File: src/rtl/pulse_width_monitor.sv
// pulse_width_monitor: measures the start-to-pulse delay and the pulse width in
// clk cycles, and checks each measurement against an expected value within TOL.
module pulse_width_monitor #(
    parameter int unsigned CNT_W          = 16,
    parameter int unsigned EXP_DELAY      = 3,
    parameter int unsigned EXP_WIDTH      = 5,
    parameter int unsigned TOL            = 0,
    parameter int unsigned TIMEOUT_CYCLES = 1000
) (
    input  logic             clk,
    input  logic             reset_n,
    input  logic             start,
    input  logic             pulse_in,
    output logic             busy,
    output logic             meas_valid,
    output logic [CNT_W-1:0] delay_cycles,
    output logic [CNT_W-1:0] width_cycles,
    output logic             delay_ok,
    output logic             width_ok,
    output logic             timeout
);

    localparam logic [CNT_W-1:0] LP_EXP_DELAY = CNT_W'(EXP_DELAY);
    localparam logic [CNT_W-1:0] LP_EXP_WIDTH = CNT_W'(EXP_WIDTH);
    localparam logic [CNT_W-1:0] LP_TIMEOUT   = CNT_W'(TIMEOUT_CYCLES);
    localparam logic [CNT_W:0]   LP_TOL       = (CNT_W+1)'(TOL);

    typedef enum logic [1:0] {
        ST_IDLE      = 2'd0,
        ST_WAIT_RISE = 2'd1,
        ST_HIGH      = 2'd2
    } state_t;

    state_t           r_state;
    logic             r_start_q;
    logic             r_pulse_q;
    logic [CNT_W-1:0] r_cnt;
    logic [CNT_W-1:0] r_delay_meas;
    logic             r_busy;
    logic             r_meas_valid;
    logic [CNT_W-1:0] r_delay_cycles;
    logic [CNT_W-1:0] r_width_cycles;
    logic             r_delay_ok;
    logic             r_width_ok;
    logic             r_timeout;

    logic             w_start_rise;
    logic             w_pulse_rise;
    logic             w_pulse_fall;
    logic [CNT_W-1:0] w_cnt_inc;

    // Edge detection against the previous-cycle samples, plus the counter step.
    always_comb begin
        w_start_rise = start & ~r_start_q;
        w_pulse_rise = pulse_in & ~r_pulse_q;
        w_pulse_fall = ~pulse_in & r_pulse_q;
        w_cnt_inc    = r_cnt + CNT_W'(1);
    end

    // Absolute deviation at CNT_W+1 signed bits so the subtraction cannot wrap.
    function automatic logic f_in_tol(input logic [CNT_W-1:0] i_val,
                                      input logic [CNT_W-1:0] i_exp);
        logic signed [CNT_W:0] w_dev;
        w_dev = $signed({1'b0, i_val}) - $signed({1'b0, i_exp});
        if (w_dev < 0) begin
            w_dev = -w_dev;
        end
        return ($unsigned(w_dev) <= LP_TOL);
    endfunction

    // Measurement FSM: arm on start rise, time the delay, time the width, report.
    always_ff @(posedge clk or negedge reset_n) begin
        if (!reset_n) begin
            r_state        <= ST_IDLE;
            r_start_q      <= 1'b0;
            r_pulse_q      <= 1'b0;
            r_cnt          <= '0;
            r_delay_meas   <= '0;
            r_busy         <= 1'b0;
            r_meas_valid   <= 1'b0;
            r_delay_cycles <= '0;
            r_width_cycles <= '0;
            r_delay_ok     <= 1'b0;
            r_width_ok     <= 1'b0;
            r_timeout      <= 1'b0;
        end else begin
            r_start_q    <= start;
            r_pulse_q    <= pulse_in;
            r_meas_valid <= 1'b0;
            r_timeout    <= 1'b0;
            case (r_state)
                ST_IDLE: begin
                    if (w_start_rise) begin
                        r_cnt  <= '0;
                        r_busy <= 1'b1;
                        if (w_pulse_rise) begin
                            r_delay_meas <= '0;
                            r_state      <= ST_HIGH;
                        end else begin
                            r_state      <= ST_WAIT_RISE;
                        end
                    end
                end
                ST_WAIT_RISE: begin
                    if (w_pulse_rise) begin
                        r_delay_meas <= w_cnt_inc;
                        r_cnt        <= '0;
                        r_state      <= ST_HIGH;
                    end else if (w_cnt_inc == LP_TIMEOUT) begin
                        r_timeout <= 1'b1;
                        r_busy    <= 1'b0;
                        r_state   <= ST_IDLE;
                    end else begin
                        r_cnt <= w_cnt_inc;
                    end
                end
                ST_HIGH: begin
                    if (w_pulse_fall) begin
                        r_delay_cycles <= r_delay_meas;
                        r_width_cycles <= w_cnt_inc;
                        r_delay_ok     <= f_in_tol(r_delay_meas, LP_EXP_DELAY);
                        r_width_ok     <= f_in_tol(w_cnt_inc, LP_EXP_WIDTH);
                        r_meas_valid   <= 1'b1;
                        r_busy         <= 1'b0;
                        r_state        <= ST_IDLE;
                    end else if (w_cnt_inc == LP_TIMEOUT) begin
                        r_timeout <= 1'b1;
                        r_busy    <= 1'b0;
                        r_state   <= ST_IDLE;
                    end else begin
                        r_cnt <= w_cnt_inc;
                    end
                end
                default: begin
                    r_busy  <= 1'b0;
                    r_state <= ST_IDLE;
                end
            endcase
        end
    end

    // Output drive straight from registers.
    always_comb begin
        busy         = r_busy;
        meas_valid   = r_meas_valid;
        delay_cycles = r_delay_cycles;
        width_cycles = r_width_cycles;
        delay_ok     = r_delay_ok;
        width_ok     = r_width_ok;
        timeout      = r_timeout;
    end

endmodule

File: config.mk
export PLATFORM = asap7
export DESIGN_NAME = pulse_width_monitor
export DESIGN_NICKNAME = d
export VERILOG_FILES = /design/src/rtl/pulse_width_monitor.sv
export SDC_FILE = /design/constraint.sdc
export NUM_CORES = 1
export LEC_CHECK = 0
export ABC_AREA = 1
export BUFFER_PORTS_ARGS = -buffer_cell BUFx3_ASAP7_75t_R
export CORE_ASPECT_RATIO = 1.25
export CORE_MARGIN = 1.2
export CORE_UTILIZATION = 60
export CORNER = WC
export DETAILED_ROUTE_END_ITERATION = 16
export PLACE_DENSITY = 0.82
export SLEW_MARGIN = 10
export SYNTH_ARGS = -nofsm -noshare
export SYNTH_HDL_FRONTEND = slang
export SYNTH_SLANG_ARGS = --single-unit
File: constraint.sdc
# times in ps, capacitances in fF
create_clock -name clk -period 650 [get_ports clk]
set_input_delay 32.5 -clock clk [delete_from_list [all_inputs] [get_ports clk]]
set_output_delay 32.5 -clock clk [all_outputs]
set_load 3 [all_outputs]
==> results.json, run 1 <==
{
  "crit_end": "r_state[1]$_DFFE_PN0P_",
  "num_io_pins": 41,
  "clkLatencyLatePin_ps": 97,
  "hp-class": "input port to asynchronous set/reset pin",
  "n_antenna_cell": 0,
  "cap_viol_max_count": 0,
  "ys_seq_elements": 73,
  "die_h_um": 13.2,
  "reg2reg_slack_ps": 116,
  "cts-root-buf": "BUFx2",
  "core-area_um2": 90.4,
  "dieArea_um2": 146,
  "synth_cell_types": 35,
  "report.final.slew_viol_count": 0,
  "synth.most_common_cell": "INVx1",
  "crit_start": "r_cnt[0]$_DFFE_PN0P_",
  "vias": 3636,
  "final_util_pct": 73.3,
  "drive_above_1_share_pct": 23.2,
  "vias_per_cell": 6.24,
  "cts_tree": "done",
  "yosys_warnings": 1,
  "start_kind": "flop",
  "clockBufferDepth": 2,
  "p_per_area_nw_per_um2": 4220,
  "clock_sinks": 73,
  "rr_startpoint": "r_cnt[0]$_DFFE_PN0P_",
  "fmax_mhz": 1870,
  "fp.dieW_um": 11.1,
  "hpwl_um": 771,
  "min_period_ps": 534,
  "ys.flop_type": "DFFASRHQNx1",
  "gp_congestion": 0.544,
  "rows": 39,
  "rsz0062_at_grt": "no",
  "drc": 0,
  "async_flop_share_pct": 100,
  "start_util_pct": 62.2,
  "grt_remaining_overflow": 0,
  "synthTopCellsByArea": "DFFASRHQNx1, INVx1, AO21x1, NOR2x1, AO22x1",
  "ir_worst_vdd_mv": 1.61,
  "dr.pass1.iters": 4,
  "cts_htree_levels": 3,
  "required_ps": 711,
  "dpl_worst_slack_ps": 130,
  "wl_per_cell_um": 1.73,
  "cts.clk_slew.worst_paths_ps": 52,
  "r2r_cells": 9,
  "grt_pass1_vias": 3480,
  "netlist_instances": 380,
  "areaGrowthSynthToFinish_pct": 17.8,
  "drtIter0Drc": 104,
  "synth_top_cell_by_area": "DFFASRHQNx1",
  "maxSlewHeadroom_pct": 37.6,
  "postCtsSetupBuffers": 0,
  "syn-cell-area_um2": 56.3,
  "setup_viol_count_final": 0,
  "synthTopCellsByCount": "INVx1, DFFASRHQNx1, AO21x1",
  "hold_violations": 0,
  "r2r-end": "r_state[1]$_DFFE_PN0P_",
  "worstPathArrival_ps": 596,
  "status": "complete, no violations",
  "fin_skew_ps": 9.44,
  "tns_ps": 0,
  "power_leakage_nw": 674,
  "fin_worst_hold_slack_ps": 6.09,
  "avgSynthCellArea_um2": 0.148,
  "path_class": "flop to flop",
  "grt_usage_pct": 8.82,
  "ant_nets": 0,
  "cts-buffers-inserted": 9,
  "endpoint_kind": "flop",
  "grt_max_degree": 50,
  "grt_pass1_wl_mm": 1.67,
  "yosysSeqAreaShare_pct": 49.2,
  "io_buffers": 40,
  "wirelength_mm": 1.01,
  "fin_ws_ps": 116,
  "nNetsFinal": 504,
  "path_max_fanout": 8,
  "netlist.area_leader.share_pct": 49.2,
  "tightest_slew_ps": 200,
  "fin_crit_sh_pct": 82.2
}
-- kinds of logic (layout without fill, tap and decap cells) --
group	count (synthesis)	in the layout	synth area share, %
compound gates	83	83	16.1
xor+xnor	15	15	4.28
buf+inv	96	149	9.28
flops	73	73	49.2
other cells	1	73	0.0778
simple gates	112	112	21.1
-- power breakdown --
part | switching (mW) | leakage, nW | internal [mW] | total, mW
Combinational | 0.0641 | 509 | 0.0434 | 0.108
Sequential | 0.0150 | 141 | 0.0947 | 0.110
Clock | 0.0337 | 23.6 | 0.0280 | 0.0617
-- layout by cell type, fill, tap and decap left out, drive strengths merged --
cell	Yosys	final
OR3	3	3
INV	78	79
OA21	1	1
DFFASRHQN	73	73
AO22	20	20
OAI22	2	2
TIEHI	1	73
NOR2	36	36
AO32	6	6
AND5	3	3
AND3	22	22
OAI21	9	9
AOI21	9	9
XOR2	15	15
NOR3	4	4
AO21	35	35
AND2	8	8
AOI211	1	1
AND4	3	3
NAND2	24	24
OR2	2	2
BUF	18	70
NAND3	7	7
-- per-layer routing --
metal  GRT usage [%]  up-vias  wire, µm
M7                 0        -         0
M2              19.2     1974       326
M4              2.16       39       110
M3              18.8      242       541
M6                 0        0         0
M5              2.91        0        32
M1                 -     1381         -
-- worst min path at each step --
| stage | start | endpoint | depth (start not counted) |
|---|---|---|---|
| global route | reset_n | delay_cycles[4]$_DFFE_PN0P_ | 4 |
| floorplan | reset_n | busy$_DFFE_PN0P_ | 0 |
| CTS | start | r_start_q$_DFF_PN0_ | 4 |
| finish | reset_n | delay_cycles[2]$_DFFE_PN0P_ | 4 |
| detailed placement | start | r_start_q$_DFF_PN0_ | 1 |
| global placement | start | r_start_q$_DFF_PN0_ | 1 |
-- registers in the layout (all words and copies together), names as in the netlist --
register      flops
delay_cycles     16
timeout           1
delay_ok          1
r_pulse_q         1
width_ok          1
width_cycles     16
busy              1
r_cnt            16
meas_valid        1
r_delay_meas     16
r_state           2
r_start_q         1
-- what timing repair did --
item / CTS / global route
hold endpoints to repair: 52 / 2
endpoints found under the setup margin: 0 / 0
hold buffers: 9 / 2
-- cell type report --
class,count,area (µm²)
flip-flops and latches,73,27.7
clock inverters,1,0.0875
repair buffers,55,4.67
clock buffers,15,1.43
inverters,78,3.60
fillers,451,24.2
tie cells,73,3.19
well taps,78,2.27
multi-input cells,210,23.3
-- through the flow --
stage / instances / instance area, µm² / total power, mW
6_report: 583 / 66.2 / 0.280
4_1_cts: 581 / 66.1 / 0.281
2_1_floorplan: 452 / 59.4 / 0.195
5_1_grt: 583 / 66.2 / 0.290
3_5_place_dp: 556 / 63.8 / 0.219
3_3_place_gp: 556 / 63.8 / 0.218
-- worst max-delay path: stages (launching register included) --
cell and delay [ps]:
DFFASRHQNx1 149, NOR2x2 60, NAND2x2 35, NOR2x2 50, NAND2x2 32, XOR2x2 53
NAND3x2 28, NOR2x2 31, AND2x4 40, OAI21x1 19
No activity file was read; power rests on OpenSTA's default activity.
==> run 2: changes to the inputs <==
- ABC_AREA: 1 -> 0
- CORE_UTILIZATION: 60 -> 59
- PLACE_DENSITY: 0.82 -> 0.81
- clock period: 650 -> 559 ps (I/O delays scaled with it)
==> run 2 against run 1 <==
Largest power group is now combinational cells. Maximum frequency is 3.7% higher. Setup slack got worse by 72 ps. Area after synthesis down 8.7%. Non-clock buffer count rose by 14. Register-to-register slack got worse by 72 ps. Critical path type unchanged. Flip-flop and latch count stayed put. Die area decreased by 5.8%.
==> results.json, run 2 <==
{
  "grt_max_degree": 47,
  "n_antenna_cell": 0,
  "min_period_ps": 515,
  "required_ps": 629,
  "synth_cell_types": 29,
  "grt_usage_pct": 8.77,
  "synth_compound_area_share_pct": 20.0,
  "synth_xor_area_share_pct": 3.78,
  "rr_startpoint": "r_cnt[7]$_DFFE_PN0P_",
  "areaGrowthSynthToFinish_pct": 20.2,
  "synth_adder_area_share_pct": 0,
  "dieArea_um2": 138,
  "cts.clk_slew.worst_paths_ps": 51,
  "hpwl_um": 686,
  "path_max_fanout": 6,
  "hold_violations": 0,
  "cts_tree": "done",
  "vias_per_cell": 6.42,
  "wirelength_um": 932,
  "fmax_mhz": 1940,
  "grt_remaining_overflow": 0,
  "die_h_um": 12.8,
  "wl_m2_um": 300,
  "dr.pass1.iters": 4,
  "synthTopCellsByCount": "DFFASRHQNx1, INVx1, AO21x1",
  "synth_top_cell_by_area": "DFFASRHQNx1",
  "tns_ps": 0,
  "m4WireLength_um": 101,
  "clockBufferDepth": 2,
  "vias": 3456,
  "async_flop_share_pct": 100,
  "multi_input_area_um2": 19.4,
  "worstPathArrival_ps": 585,
  "clkLatencyLatePin_ps": 97,
  "endpoint_kind": "flop",
  "nNetsFinal": 463,
  "clock_sinks": 73,
  "fin_skew_ps": 9.24,
  "cts-root-buf": "BUFx2",
  "syn-cell-area_um2": 51.4,
  "p_per_area_nw_per_um2": 5810,
  "fin_crit_sh_pct": 92.2,
  "path_class": "flop to flop",
  "report.final.slew_viol_count": 0,
  "reg2reg_slack_ps": 44,
  "io_buffers": 40,
  "crit_end": "r_cnt[1]$_DFFE_PN0P_",
  "grt_pass1_wl_mm": 1.52,
  "maxSlewHeadroom_pct": 30.6,
  "status": "complete, no violations",
  "grt_pass1_vias": 3213,
  "drtIter0Drc": 84,
  "yosysSeqAreaShare_pct": 53.9,
  "rsz0062_at_grt": "no",
  "num_io_pins": 41,
  "most-common-layout-cells": "DFFASRHQNx1, TIEHIx1, INVx1, BUFx3, BUFx2",
  "cap_viol_max_count": 0,
  "rows": 38,
  "start_kind": "flop",
  "final_util_pct": 72.8,
  "setup_viol_count_final": 0,
  "avgSynthCellArea_um2": 0.157,
  "r2r-end": "r_cnt[1]$_DFFE_PN0P_",
  "netlist_instances": 328,
  "cts-buffers-inserted": 9,
  "fp.dieW_um": 10.7,
  "netlist.area_leader.share_pct": 53.9,
  "start_util_pct": 60.6,
  "synthTopCellsByArea": "DFFASRHQNx1, OAI22x1, AO21x1, INVx1, OA21x2",
  "cts_htree_levels": 3,
  "ant_nets": 0,
  "core-area_um2": 84.8,
  "drc": 0,
  "power_leakage_nw": 616,
  "synth_simple_gate_area_share_pct": 14.1,
  "ir_worst_vdd_mv": 2.07,
  "ys_seq_elements": 73,
  "gp_congestion": 0.553,
  "wl_per_cell_um": 1.73,
  "synth.most_common_cell": "DFFASRHQNx1",
  "regArea_um2": 27.7,
  "synth_comb_area_leader": "compound AO/OA/AOI/OAI gates",
  "ys.flop_type": "DFFASRHQNx1",
  "drive_above_1_share_pct": 28.8,
  "crit_start": "r_cnt[7]$_DFFE_PN0P_",
  "tightest_slew_ps": 222,
  "yosys_warnings": 1,
  "hp-class": "input port to flop",
  "fillers": 456,
  "wl_m3_um": 489,
  "r2r_cells": 6
}
run 2: cell types whose count changed after synthesis, moves of 6 or more:
cell     change
OAI22x1     +23
AND3x1      -13
NAND2x2      -8
AOI21x1      -7
XNOR2x2      +8
INVx1       -22
AO22x1      -20
NOR2x1      -18
OA21x2      +20
NAND2x1      +8
AO21x1       -9
XOR2x2      -12
OR3x1        +6
run 2: timing repair:
| action | in CTS | in global routing |
|---|---|---|
| setup buffers | 0 | 0 |
| endpoints found under the hold margin | 53 | 0 |
| hold buffers | 11 | 0 |
run 2: power by group:
part | internal, mW | switching, mW | total, mW | leakage, nW
sequential | 0.133 | 0.0117 | 0.145 | 152
clock | 0.0238 | 0.0374 | 0.0613 | 16.5
combinational | 0.0682 | 0.0838 | 0.152 | 448
total | 0.225 | 0.133 | 0.359 | 616
run 2: final cells by class:
class | count | share of cell area [%]
timing repair buffer | 69 | 9.33
tie | 73 | 5.17
multi-input combinational | 181 | 31.5
inverter | 52 | 3.71
sequential | 73 | 44.8
tap | 76 | 3.59
clock buffer | 14 | 1.87
run 2: layer usage:
metal | GRT usage, % | part of all wire (%) | up-vias
M7 | 0 | 0 | -
M6 | 0 | 0 | 0
M5 | 3.98 | 4.3 | 2
M4 | 2.37 | 11 | 41
M3 | 18.2 | 52 | 226
M2 | 18.6 | 32 | 1916
M1 | - | - | 1271
run 2: worst min-delay path by stage:
stage                         from             endpoint  cells past startpoint
after floorplan            reset_n     busy$_DFFE_PN0P_                      0
after global placement       start  r_start_q$_DFF_PN0_                      1
after detailed placement     start  r_start_q$_DFF_PN0_                      1
after CTS                 pulse_in  r_pulse_q$_DFF_PN0_                      4
after global routing      pulse_in  r_pulse_q$_DFF_PN0_                      4
final                     pulse_in  r_pulse_q$_DFF_PN0_                      4
run 2: critical path, cell delays in order (launching register included):
cell and delay (ps):
DFFASRHQNx1 103, OR4x2 81, OR3x1 75, OR4x1 76
OAI22x1 32, AND3x1 78, AO21x1 43
run 2: through the flow:
| stage | power [mW] | cell area [µm²] | worst slack, ps | std cells | hold WS, ps |
|---|---|---|---|---|---|
| after floorplan | 0.252 | 54.5 | 32.0 | 400 | -0.298 |
| after global routing | 0.372 | 61.7 | 30.2 | 538 | 0.338 |
| final | 0.359 | 61.7 | 43.6 | 538 | 8.54 |
| after global placement | 0.298 | 59.7 | 62.8 | 513 | 34.7 |
| after CTS | 0.360 | 61.7 | 45.6 | 538 | 6.89 |
| after detailed placement | 0.299 | 59.7 | 52.0 | 513 | 34.8 |
run 2: kinds of logic (layout without fill, tap and decap cells):
kind of cell | Yosys count | after routing
other | 1 | 73
xor gates and xnor gates | 12 | 12
DFF | 73 | 73
AOI/OAI and AO/OA | 90 | 90
and+or+nand+nor | 79 | 79
buffers and inverters | 73 | 135
